==> config.mk <==
export PLATFORM = asap7
export DESIGN_NAME = fwd_hazard_unit
export DESIGN_NICKNAME = d
export VERILOG_FILES = /design/src/rtl/fwd_hazard_unit.sv
export SDC_FILE = /design/constraint.sdc
export NUM_CORES = 1
export LEC_CHECK = 0
export ABC_AREA = 1
export BUFFER_PORTS_ARGS = -buffer_cell BUFx2_ASAP7_75t_R
export CAP_MARGIN = 15
export CORE_UTILIZATION = 59
export CORNER = TC
export DETAILED_ROUTE_END_ITERATION = 10
export HOLD_SLACK_MARGIN = 12.0
export PLACE_DENSITY = 0.82
export REMOVE_ABC_BUFFERS = 1
export SYNTH_ARGS = -nofsm -noshare
export SYNTH_HDL_FRONTEND = slang
export SYNTH_SLANG_ARGS = --single-unit
==> constraint.sdc <==
# times in ps, capacitances in fF
create_clock -name CLK -period 375 [get_ports CLK]
set_input_delay 18.75 -clock CLK [delete_from_list [all_inputs] [get_ports CLK]]
set_output_delay 18.75 -clock CLK [all_outputs]
set_load 5 [all_outputs]
==> src/rtl/fwd_hazard_unit.sv <==
// fwd_hazard_unit: EX-stage operand-forwarding selects and load-use stall.
// Keeps a shadow of the destination tags held by the EX, MEM and WB stages.
module fwd_hazard_unit #(
  parameter int REGW = 5,
  parameter int CNTW = 16
) (
  input  logic            CLK,
  input  logic            RST,
  input  logic            en,
  input  logic            flush,
  input  logic [REGW-1:0] id_rs,
  input  logic [REGW-1:0] id_rt,
  input  logic            id_regwr,
  input  logic [REGW-1:0] id_wsel,
  input  logic            id_memread,
  input  logic            id_lui,
  output logic [2:0]      forwarda,
  output logic [2:0]      forwardb,
  output logic            stall,
  output logic [CNTW-1:0] stall_cnt
);

  localparam logic [2:0] SEL_RF  = 3'b000;
  localparam logic [2:0] SEL_ALU = 3'b001;
  localparam logic [2:0] SEL_WB  = 3'b010;
  localparam logic [2:0] SEL_UP  = 3'b011;

  typedef struct packed {
    logic [REGW-1:0] wsel;
    logic            regwr;
    logic            memread;
    logic            lui;
  } dst_t;

  typedef struct packed {
    logic [REGW-1:0] rs;
    logic [REGW-1:0] rt;
    dst_t            dst;
  } ex_t;

  ex_t             ex_q;
  ex_t             ex_d;
  dst_t            mem_q;
  logic [REGW-1:0] wb_wsel;
  logic            wb_regwr;
  logic            cnt_sat;

  // Youngest producer wins; a load sitting in MEM has no data yet and falls through.
  function automatic logic [2:0] fwd_sel(input logic [REGW-1:0] src,
                                         input dst_t            m,
                                         input logic [REGW-1:0] wbw,
                                         input logic            wbr);
    logic mem_hit;
    mem_hit = m.regwr && (m.wsel == src);
    if (src == '0)                  fwd_sel = SEL_RF;
    else if (mem_hit && m.lui)      fwd_sel = SEL_UP;
    else if (mem_hit && !m.memread) fwd_sel = SEL_ALU;
    else if (wbr && (wbw == src))   fwd_sel = SEL_WB;
    else                            fwd_sel = SEL_RF;
  endfunction

  always_comb begin
    stall = ex_q.dst.regwr && ex_q.dst.memread && (ex_q.dst.wsel != '0) &&
            ((ex_q.dst.wsel == id_rs) || (ex_q.dst.wsel == id_rt)) && !flush;

    ex_d = '0;
    if (!flush && !stall) begin
      ex_d.rs          = id_rs;
      ex_d.rt          = id_rt;
      ex_d.dst.wsel    = id_wsel;
      ex_d.dst.regwr   = id_regwr;
      ex_d.dst.memread = id_memread;
      ex_d.dst.lui     = id_lui;
    end

    forwarda = fwd_sel(ex_q.rs, mem_q, wb_wsel, wb_regwr);
    forwardb = fwd_sel(ex_q.rt, mem_q, wb_wsel, wb_regwr);
    cnt_sat  = &stall_cnt;
  end

  // WB only needs the destination and write flag to resolve the writeback path.
  always_ff @(posedge CLK or posedge RST) begin
    if (RST) begin
      ex_q      <= '0;
      mem_q     <= '0;
      wb_wsel   <= '0;
      wb_regwr  <= 1'b0;
      stall_cnt <= '0;
    end else if (en) begin
      wb_wsel  <= mem_q.wsel;
      wb_regwr <= mem_q.regwr;
      mem_q    <= ex_q.dst;
      ex_q     <= ex_d;
      if (stall && !cnt_sat) stall_cnt <= stall_cnt + CNTW'(1);
    end
  end

endmodule

# After elaboration in Yosys (flattened, before gate mapping)
# Cells that the tools add are included.
# word_totals
regBits,48
inputBits,22
out_inout_bits,23
word_cells,53
# classes
n_addsub,1
n_eq_ne,6
n_mux,9
reduce_logical,24
# op_table
operator,n
$eq 5x5->1,6
$mux 18,1
$add 16x1->16 const B,1
$mux 2,8
$reduce_and 16->1,1
$logic_and 1x1->1,14
$logic_not 5->1,2
$reduce_bool 5->1,1
$logic_not 1->1,4
$reduce_and 2->1,1
$logic_or 1x1->1,1

# Longest topological paths before layout
# Gate-level depths: netlist of the first run.
# depth
ltp_word,7
ltp_mapped,10
ltp_nobuf,9

# Least setup slack after synthesis of the first run
# Ideal clock, no wire load.
# synth_timing
kind,reg-to-reg
startpoint,register ex_q[3] (netlist name)
endpoint,register stall_cnt[10]
setup_time_ps,24.6
arrival_ps,274.7
required_ps,350.4
slack_ps,75.7
path_stages_with_launch,9
n_path_buf,1
period_less_slack_ps,299.3
path_cell_list,DFFASRHQNx1 XOR2x2 AND2x2 NAND3x1 AOI21x1 NAND2x2 BUFx4f OAI21x1 NAND2x1
# synth_via
elab_chain_len,6
word_cells_on_any_way,9
cone_classes,eq/ne (2); reduce/logical (7)
# synth_rtl
item,line_no,text
from (decl),41,ex_t ex_q;
from (signal assigned),84,ex_q <= '0;
from (signal assigned),93,ex_q <= ex_d;
$eq 5x5->1 or $reduce_bool 5->1 (tied branches),"64, 63",
$logic_or 1x1->1 or $logic_and 1x1->1 (tied branches),"64, 63",
$logic_and 1x1->1 (*),63,stall = ex_q.dst.regwr && ex_q.dst.memread && (ex_q.dst.wsel != '0) &&
$logic_and 1x1->1 (*),64,((ex_q.dst.wsel == id_rs) || (ex_q.dst.wsel == id_rt)) && !flush;
via stall,19,"output logic stall,"
$logic_and 1x1->1 (*),94,if (stall && !cnt_sat) stall_cnt <= stall_cnt + CNTW'(1);
$reduce_and 2->1 (no source line) (*),n/a,
to (signal assigned),94,
to (decl),20,output logic [CNTW-1:0] stall_cnt
# Mark *: on every way through the listed nets, which the timed path passes. The rest lies on a longest branch.
# A chain may end at the register's enable or synchronous reset.

# Final worst setup path of the first run
# layout_timing
startpoint,register stall_cnt[0]
endpoint,register stall_cnt[12]
# layout_via
elab_chain_len,4
word_cells_on_any_way,5
cone_classes,add/sub (1); reduce/logical (4)
# layout_rtl
item
branches (longest 4 deep; another with $add 16x1->16)
# Several ways; the timed one is not identified.

==> results of run 1 <==
## critical path, cell delays in order (launching register included)
cell         delay [ps]
DFFASRHQNx1          87
NOR2x2               26
NAND2x2              21
NOR2x2               24
NAND3x2              26
NOR2x2               20
NAND2x2              38
BUFx3                43
NAND3x1              16
NAND2x1              15
## synthesized netlist by cell type (2+ instances only)
cell / count / area [um2]
OR2x2: 4 / 0.350
OR3x1: 2 / 0.175
OAI22x1: 18 / 2.62
XOR2x2: 18 / 2.89
OAI21x1: 18 / 2.10
AND3x1: 5 / 0.437
INVx1: 30 / 1.31
BUFx6f: 3 / 0.437
BUFx3: 2 / 0.175
AOI22x1: 2 / 0.292
NOR2x2: 4 / 0.583
AO21x1: 8 / 0.700
NOR2x1: 22 / 1.92
NAND2x1: 43 / 3.76
NAND3x1: 20 / 3.21
AND5x1: 4 / 0.467
AOI21x1: 14 / 1.63
DFFASRHQNx1: 48 / 18.2
NAND2x2: 4 / 0.583
AND2x2: 14 / 1.22
BUFx2: 8 / 0.583
XNOR2x2: 21 / 3.37
## power by group through the flow
stage          Sequential [mW]  Clock, mW  Combinational (mW)
4_1_cts                  0.128     0.0781              0.0840
2_1_floorplan            0.129          0              0.0612
3_5_place_dp             0.131          0              0.0750
5_1_grt                  0.128     0.0816              0.0886
6_report                 0.128     0.0769              0.0847
3_3_place_gp             0.131          0              0.0741
## metrics by stage
step	setup WS, ps	util, %	std cells	hold slack (ps)	total power, mW
6_report	39.0	73.3	527	15.5	0.289
2_1_floorplan	59.6	-	356	14.7	0.190
3_5_place_dp	45.1	67.6	466	41.8	0.206
3_3_place_gp	52.2	67.6	466	41.5	0.205
4_1_cts	40.0	73.2	526	12.7	0.290
5_1_grt	26.0	73.3	527	14.6	0.299
## logic make-up (layout without fill, tap and decap cells)
logic type | Yosys count | in the layout | synth area share [%]
AND/OR/NAND/NOR | 124 | 124 | 27.0
AO/OA/AOI/OAI | 61 | 61 | 15.6
XOR/XNOR | 40 | 40 | 13.3
other | 2 | 50 | 0.180
flip-flops | 48 | 48 | 37.5
buffers and inverters | 48 | 138 | 6.43
## path summary, 6_finish.rpt
path                            slack (ps)             to
worst min register to register          54        ex_q[0]
min in group asynchronous               20     wb_wsel[2]
worst max register to register          39  stall_cnt[12]
worst min-delay path                    16       ex_q[12]
worst max-delay path                    39  stall_cnt[12]
max in group asynchronous              303       ex_q[11]
## per-layer routing
layer | up-vias | routed length (um) | track usage (%)
M7 | - | 0 | 0
M5 | 0 | 21 | 1.74
M3 | 168 | 429 | 18.2
M4 | 29 | 73 | 2.37
M1 | 1263 | - | -
M6 | 0 | 0 | 0
M2 | 1786 | 316 | 20.2
## registers in the layout, indices dropped and copies added, names as in the netlist
name and count:
ex_q 18, stall_cnt 16, mem_q 8, wb_wsel 5, wb_regwr 1
## cell type report
cell class / instances / share of cell area [%]
clock inverter: 1 / 0.124
tap: 66 / 3.27
sequential: 48 / 30.9
tie: 50 / 3.72
multi-input combinational: 225 / 46.1
timing repair buffer: 97 / 12.2
inverter: 33 / 2.65
clock buffer: 7 / 1.09
==> reports/metrics.yaml, run 1 <==
worst_setup_path:
  crit_fanout: 9
  cp.required_ps: 415
  r2r-start: "stall_cnt[0]"
  crit_start: "stall_cnt[0]"
  start_kind: "flop"
  reg2reg_depth: 9
  cp.arrival_ps: 376
  crit_type: "flop to flop"
  endpoint_kind: "flop"
global_route:
  gr-usage-all-layers_pct: 8.72
  grt_max_degree: 58
  gr-total-overflow: 0
  first_global_vias: 3079
  grt_pass1_wl_um: 1400
final_layout:
  drive_gt1_share_pct: 38.2
  final_nets: 482
  antenna_cells: 0
  multiInputGateArea_um2: 27.1
  syn_to_final_growth_pct: 21.3
  fin_area_um2: 58.9
  fillerInstances: 413
  layout_common_cells: "101 x BUFx2, 48 x DFFASRHQNx1, 48 x TIEHIx1, 43 x NAND2x1, 29 x INVx1"
  ff_latch_area_um2: 18.2
  layout_commonest_cell: "BUFx2"
clock_network:
  cts_max_level: 2
  cts_resized: 0
  hold_buffers: 52
  cts_tree: "built"
  path_clk_slew_ps: 43
  cts_num_sinks: 48
  clock_latency_ps: 57
  ctsRootBufferMaster: "BUFx2"
  post-cts-setup-buffers: 0
  cts-buffers-inserted: 5
  ctsLongestPathBuffers: 2
power:
  intPower_uw: 186
  powerDensity_nw_per_um2: 4920
  clkPwrFrac_pct: 26.6
  swShare_pct: 35.8
  p_comb_share_pct: 29.3
  switching_power_uw: 104
  ir_drop_v: 0.00198
  seqPwrFrac_pct: 44.1
  p_leak_nw: 40.3
timing:
  setup_tns_ps: 0
  worst_slew_pin_slew_ps: 219
  hold_viol_final: 0
  finalCritPeriodShare_pct: 89.6
  rsz0062_at_grt: "no"
  fin_skew_ps: 6.44
  fmax_ghz: 2.98
  slew-limit-headroom_pct: 31.5
  drv_slew: 0
  period_minus_slack_ps: 336
  finalSetupViolations: 0
synth:
  synth_area_um2: 48.5
  synthCells: 323
  syn_avg_cell_area_um2: 0.150
  async_flop_share_pct: 100
  synthDistinctLibCells: 33
  seq_area_frac_synth_pct: 37.5
  ys_seq_elements: 48
  ys.flop_type: "DFFASRHQNx1"
  yosysWarnings: 1
die:
  die_w_um: 11.1
  io_pins: 45
  num_rows: 33
  initial_core_util_pct: 60.4
  die_area_um2: 123
  core_area_um2: 80.4
  die_h_um: 11.1
min_path:
  hold_start: "id_rt[4]"
  hold_path.class: "primary input to flop"
  holdPathStages: 5
routing:
  vias: 3246
  first_pass_iters: 3
  drcViolationCount: 0
  vias_per_cell: 6.16
  drt.antenna.violating_nets: 0
  wl_per_cell_um: 1.59
  wirelength_um: 840
  drt_iter0_markers: 84
place:
  place_area_um2: 54.3
  place_congestion: 0.553
  io_buffers: 42
  hpwl_um: 598
run:
  drv_cap: 0
outcome:
  status: "complete, no violations"
Note: power is estimated with default switching activity, not from simulation.
==> inputs of run 2 (changes only) <==
--- a/config.mk
+++ b/config.mk
@@ -9,4 +9,5 @@
 export BUFFER_PORTS_ARGS = -buffer_cell BUFx2_ASAP7_75t_R
 export CAP_MARGIN = 15
+export CORE_MARGIN = 2
 export CORE_UTILIZATION = 59
 export CORNER = TC
==> constraint.sdc (replaced) <==
# times in ps, capacitances in fF
create_clock -name CLK -period 375 [get_ports CLK]
set_input_delay 18.75 -clock CLK [delete_from_list [all_inputs] [get_ports CLK]]
set_output_delay 18.75 -clock CLK [all_outputs]
set_load 2 [all_outputs]
==> reports/metrics.yaml, run 2 (synthesized netlist as in run 1, its figures left out) <==
final_layout:
  drive_gt1_share_pct: 38.2  # unchanged
  fin_util_pct: 75.9  # +2.7 points
  largest_register_ffs: 18  # unchanged
  antenna_cells: 0  # unchanged
  layout_common_cells: "101 x BUFx2, 48 x DFFASRHQNx1, 48 x TIEHIx1, 43 x NAND2x1, 29 x INVx1"
  top_register: "ex_q"
  syn_to_final_growth_pct: 21.2  # about the same
  final_nets: 482  # unchanged
  top_regs: "ex_q x18, stall_cnt x16, mem_q x8"
  layout_commonest_cell: "BUFx2"
die:
  core_area_um2: 77.4  # -3.6%
  die_area_um2: 171  # +39%
  initial_core_util_pct: 62.7  # +2.3 points
  die_w_um: 13.1  # +18%
  num_rows: 32  # -3.0%
  io_pins: 45  # unchanged
  die_h_um: 13.1  # +18%
clock_network:
  cts_tree: "built"
  clock_latency_ps: 58  # about the same
  cts_resized: 0  # unchanged
  cts_max_level: 2  # unchanged
  cts-buffers-inserted: 5  # unchanged
  ctsLongestPathBuffers: 2  # unchanged
  ctsRootBufferMaster: "BUFx2"
  cts_num_sinks: 48  # unchanged
  path_clk_slew_ps: 42  # about the same
global_route:
  first_global_vias: 3061  # -0.58%
  gr-total-overflow: 0  # unchanged
  grt_max_degree: 58  # unchanged
  grt_pass1_wl_um: 1490  # +6.2%
  use_m2_pct: 15.1  # -5.1 points
  gr-usage-all-layers_pct: 6.56  # -2.2 points
  top_usage_layer: "M2"
  grt_use_m3_pct: 12.7  # -5.5 points
  grt_util_m4_pct: 2.39  # +0.026 points
timing:
  rsz0062_at_grt: "no"
  fmax_ghz: 3.01  # +1.0%
  finalCritPeriodShare_pct: 88.7  # -0.91 points
  slew-limit-headroom_pct: 31.9  # +0.49 points
  fin_skew_ps: 7.80  # +1.36 ps
  worst_slew_pin_slew_ps: 218  # -1.55 ps
  period_minus_slack_ps: 333  # -3.42 ps
  hold_viol_final: 0  # unchanged
  setup_tns_ps: 0  # unchanged
  drv_slew: 0  # unchanged
  finalSetupViolations: 0  # unchanged
routing:
  wl_per_cell_um: 1.69  # +5.9%
  drt_iter0_markers: 92  # +9.5%
  drt.antenna.violating_nets: 0  # unchanged
  vias: 3261  # +0.46%
  first_pass_iters: 4  # +1
  vias_per_cell: 6.21  # +0.84%
  wirelength_um: 886  # +5.5%
  drcViolationCount: 0  # unchanged
power:
  p_leak_nw: 40.3  # about the same
  ir_drop_v: 0.00185  # -6.5%
  powerDensity_nw_per_um2: 4910  # -0.15%
worst_setup_path:
  critical_path.top_delay_family: "simple AND/OR/NAND/NOR gates"
  critPathMaxStageDelay_ps: 86  # about the same
  crit_fanout: 9  # unchanged
  crit_path_frequent_cell: "NOR2x2"
  crit_type: "flop to flop"
  critical-path-slowest-cell: "DFFASRHQNx1"
  crit_chain: "NOR2x2 > NAND2x2 > NOR2x2 > NAND3x2 > NOR2x2 > NAND2x2 > BUFx3 > NAND3x1 > NAND2x1"
  cp.arrival_ps: 373  # -4 ps
  endpoint_kind: "flop"
  start_kind: "flop"
  cp.required_ps: 415  # about the same
  critical_path_buf_inv_count: 1  # unchanged
run:
  drv_cap: 0  # unchanged
place:
  io_buffers: 42  # unchanged
  place_congestion: 0.568  # +2.7%
  hpwl_um: 633  # +5.8%
min_path:
  hold_path.class: "primary input to flop"
outcome:
  status: "complete, no violations"
==> run 2: layer usage <==
metal	routed length (um)	vias to the layer above	share of wire, %
M4	76	31	8.6
M6	0	0	0
M1	-	1263	-
M2	347	1805	39
M7	0	-	0
M5	34	0	3.8
M3	428	162	48
==> run 2: path summary, 6_finish.rpt <==
check | end | slack, ps | depth (start not counted) | start
worst max-delay path | stall_cnt[7] | 42 | 9 | stall_cnt[0]
worst min-delay path | ex_q[12] | 15 | 5 | id_rt[4]
worst max register to register | stall_cnt[7] | 42 | 9 | stall_cnt[0]
worst min register to register | ex_q[1] | 56 | 1 | ex_q[1]
max in group asynchronous | stall_cnt[10] | 308 | 3 | RST
min in group asynchronous | stall_cnt[7] | 16 | 3 | RST
==> run 2: cell type report <==
cell class,count,area [um2]
Sequential cell,48,18.2
Tap cell,64,1.87
Multi-Input combinational cell,225,27.1
Timing Repair Buffer,97,7.16
Clock inverter,1,0.0729
Fill cell,398,18.6
Tie cell,50,2.19
Inverter,33,1.56
Clock buffer,7,0.642
==> run 2: worst reg2reg max path: cells and delay by family (launching register included) <==
kind	cells	stage delay, ps
flip-flops	1	86
AND/OR/NAND/NOR	8	188
buffers and inverters	1	44
==> run 2: power breakdown <==
| part | total (mW) | leakage [nW] | switching [mW] | internal (mW) |
|---|---|---|---|---|
| Sequential | 0.128 | 7.49 | 0.0156 | 0.112 |
| Combinational | 0.0838 | 32.1 | 0.0384 | 0.0453 |
| Clock | 0.0773 | 0.793 | 0.0487 | 0.0285 |
| Total | 0.289 | 40.3 | 0.103 | 0.186 |
==> run 2: what timing repair did <==
item	CTS	global route
endpoints found under the hold margin	74	0
setup buffers	0	0
setup endpoints to repair	0	0
hold buffers	53	0
==> run 2: per-stage QoR <==
step	area (um2)	hold WS (ps)	setup slack [ps]	power [mW]	instances
final	58.8	14.6	42.4	0.289	525
after global routing	58.8	13.2	24.7	0.298	525
after CTS	58.8	13.0	41.2	0.288	525
after detailed placement	54.2	41.8	44.9	0.205	464
after global placement	54.2	41.6	52.0	0.204	464
after floorplan	49.0	14.7	60.7	0.189	356
==> inputs of run 3 (changes only) <==
==> constraint.sdc (replaced) <==
# times in ps, capacitances in fF
create_clock -name CLK -period 375 [get_ports CLK]
set_input_delay 112.5 -clock CLK [delete_from_list [all_inputs] [get_ports CLK]]
set_output_delay 112.5 -clock CLK [all_outputs]
set_load 2 [all_outputs]
==> reports/metrics.yaml, run 3 (synthesized netlist as in run 1, its figures left out) <==
timing:
  setup_tns_ps: -75.7  # -75.7 ps
  hold_viol_final: 0  # unchanged
  rsz0062_at_grt: "yes"
  worst_slew_pin_slew_ps: 230  # +12.5 ps
  setup_ws_ps: -25.3  # -67.7 ps
  slew-limit-headroom_pct: 28.0  # -3.9 points
  period_minus_slack_ps: 400  # +67.7 ps
  fin_skew_ps: 5.38  # -2.42 ps
  finalCritPeriodShare_pct: 107  # +18 points
  fmax_ghz: 2.50  # -17%
  finalSetupViolations: 4  # +4
  drv_slew: 0  # unchanged
  hold_slack_ps: 54.4  # +39.8 ps
outcome:
  failed_checks: "setup timing"
  status: "finished, violations left"
global_route:
  grt_use_m3_pct: 11.9  # -0.76 points
  grt_util_m4_pct: 2.25  # -0.14 points
  gr-total-overflow: 0  # unchanged
  top_usage_layer: "M2"
  gr-usage-all-layers_pct: 6.42  # -0.14 points
  grt_pass1_wl_um: 1420  # -4.6%
  use_m2_pct: 15.2  # +0.18 points
  grt_max_degree: 58  # unchanged
  first_global_vias: 2963  # -3.2%
final_layout:
  syn_to_final_growth_pct: 20.1
  top_register: "ex_q"
  fin_cells: 504  # -4.0%
  fin_util_pct: 75.2  # -0.70 points
  drive_gt1_share_pct: 35.7  # -2.5 points
  layout_common_cells: "48 x DFFASRHQNx1, 48 x TIEHIx1, 43 x NAND2x1, 42 x BUFx2, 38 x BUFx3"
  final_nets: 462  # -4.1%
  fin_area_um2: 58.3  # -0.92%
  largest_register_ffs: 18  # unchanged
  top_regs: "ex_q x18, stall_cnt x16, mem_q x8"
  antenna_cells: 0  # unchanged
power:
  swShare_pct: 34.8  # -0.83 points
  switching_power_uw: 102  # -0.31%
  p_comb_share_pct: 31.5  # +2.5 points
  intPower_uw: 192  # +3.4%
  p_leak_nw: 41.9  # +3.8%
  finalPower_uw: 295  # +2.1%
  ir_drop_v: 0.00172  # -7.1%
  clkPwrFrac_pct: 26.7  # about the same
  powerDensity_nw_per_um2: 5060  # +3.0%
  seqPwrFrac_pct: 41.9  # -2.3 points
place:
  place_inst: 477  # +2.8%
  io_buffers: 42  # unchanged
  pre_cts_slack_ps: 7.34  # -37.5 ps
  hpwl_um: 660  # +4.3%
  place_congestion: 0.559  # -1.7%
  place_area_um2: 55.5  # +2.3%
worst_setup_path:
  crit_type: "flop to output pin"
  crit_fanout: 4  # -5
  crit_cells: 7  # -2
  endpoint_kind: "output pin"
  critical-path-slowest-cell: "DFFASRHQNx1"
  critPathMaxStageDelay_ps: 83  # -3 ps
  cp.required_ps: 263  # -152 ps
  crit_path_frequent_cell: "NAND2x1"
  start_kind: "flop"
  critical_path.top_delay_family: "flip-flops"
  reg2reg_depth: 9  # unchanged
  critical_path_buf_inv_count: 1  # unchanged
  cp.arrival_ps: 288  # -85 ps
  crit_chain: "XNOR2x2 > AND3x1 > NAND2x1 > OR2x2 > NAND2x1 > AOI21x1 > BUFx3"
routing:
  vias_per_cell: 6.39  # +2.9%
  drt.antenna.violating_nets: 0  # unchanged
  routed-wl-m3_um: 416  # -2.8%
  first_pass_iters: 4  # unchanged
  m2_length_um: 340  # -2.0%
  drt_iter0_markers: 91  # -1.1%
  wirelength_um: 883  # -0.34%
  drcViolationCount: 0  # unchanged
  vias: 3220  # -1.3%
  wl_per_cell_um: 1.75  # +3.8%
  m4_length_um: 92  # +21%
clock_network:
  clock_latency_ps: 57  # about the same
  cts-buffers-inserted: 5  # unchanged
  ctsLongestPathBuffers: 2  # unchanged
  cts_max_level: 2  # unchanged
  ctsRootBufferMaster: "BUFx2"
  path_clk_slew_ps: 42  # about the same
  cts_tree: "built"
  cts_num_sinks: 48  # unchanged
  hold_buffers: 0  # -100%
die:
  die_area_um2: 171  # unchanged
  io_pins: 45  # unchanged
  core_area_um2: 77.4  # unchanged
  die_h_um: 13.1  # unchanged
  die_w_um: 13.1  # unchanged
  num_rows: 32  # unchanged
  initial_core_util_pct: 62.7  # unchanged
min_path:
  hold_path.class: "flop to flop"
  holdPathStages: 1  # -4
run:
  drv_cap: 0  # unchanged
-- run 3: cell types whose count changed in the layout (fill, tap and decap cells not counted) --
cell / previous run / this run
AND2x2: 14 / 13
AND2x4: 0 / 1
BUFx2: 101 / 42
BUFx3: 1 / 38
BUFx8: 0 / 2
INVx3: 2 / 1
NAND3x1: 20 / 19
NAND3x2: 1 / 2
NOR2x1: 22 / 21
NOR2x2: 4 / 5
-- run 3: area by class of cell --
cell class,instances,area [um2]
multi-input combinational,225,27.4
fill,377,19.2
sequential,48,18.2
timing repair buffer,77,6.37
tie,50,2.19
tap,64,1.87
inverter,33,1.56
clock buffer,7,0.714
-- run 3: path summary, 6_finish.rpt --
check | from | end | slack [ps]
worst max-delay path | mem_q[4] | forwardb[1] | -25
worst min-delay path | ex_q[0] | ex_q[0] | 54
worst max register to register | stall_cnt[0] | stall_cnt[13] | 37
worst min register to register | ex_q[0] | ex_q[0] | 54
max in group asynchronous | RST | mem_q[5] | 225
min in group asynchronous | RST | stall_cnt[7] | 90
-- run 3: power by group through the flow --
| stage | clock network [mW] | registers [mW] | logic, mW |
|---|---|---|---|
| after global placement | 0 | 0.129 | 0.0799 |
| final | 0.0786 | 0.123 | 0.0927 |
| after global routing | 0.0830 | 0.124 | 0.0965 |
| after detailed placement | 0 | 0.129 | 0.0808 |
| after floorplan | 0 | 0.129 | 0.0600 |
| after CTS | 0.0787 | 0.123 | 0.0889 |
-- run 3: worst register-to-register path, stage delays in order, from the launching register on --
cell	delay, ps
DFFASRHQNx1	87
NOR2x2	26
NAND2x2	21
NOR2x2	25
NAND3x2	27
NOR2x2	20
NAND2x2	39
BUFx3	45
NAND3x1	16
NAND2x1	13
-- run 3: routing by layer --
layer | vias up | part of all wire (%)
M1 | 1221 | -
M2 | 1792 | 39
M3 | 176 | 47
M4 | 31 | 10
M5 | 0 | 3.9
M6 | 0 | 0
M7 | - | 0
-- run 3: what timing repair did --
action | CTS | global route
setup buffers | 15 | 5
endpoints found under the setup margin | 5 | 5
pin swaps | 10 | 4
gates resized for setup | 4 | 4
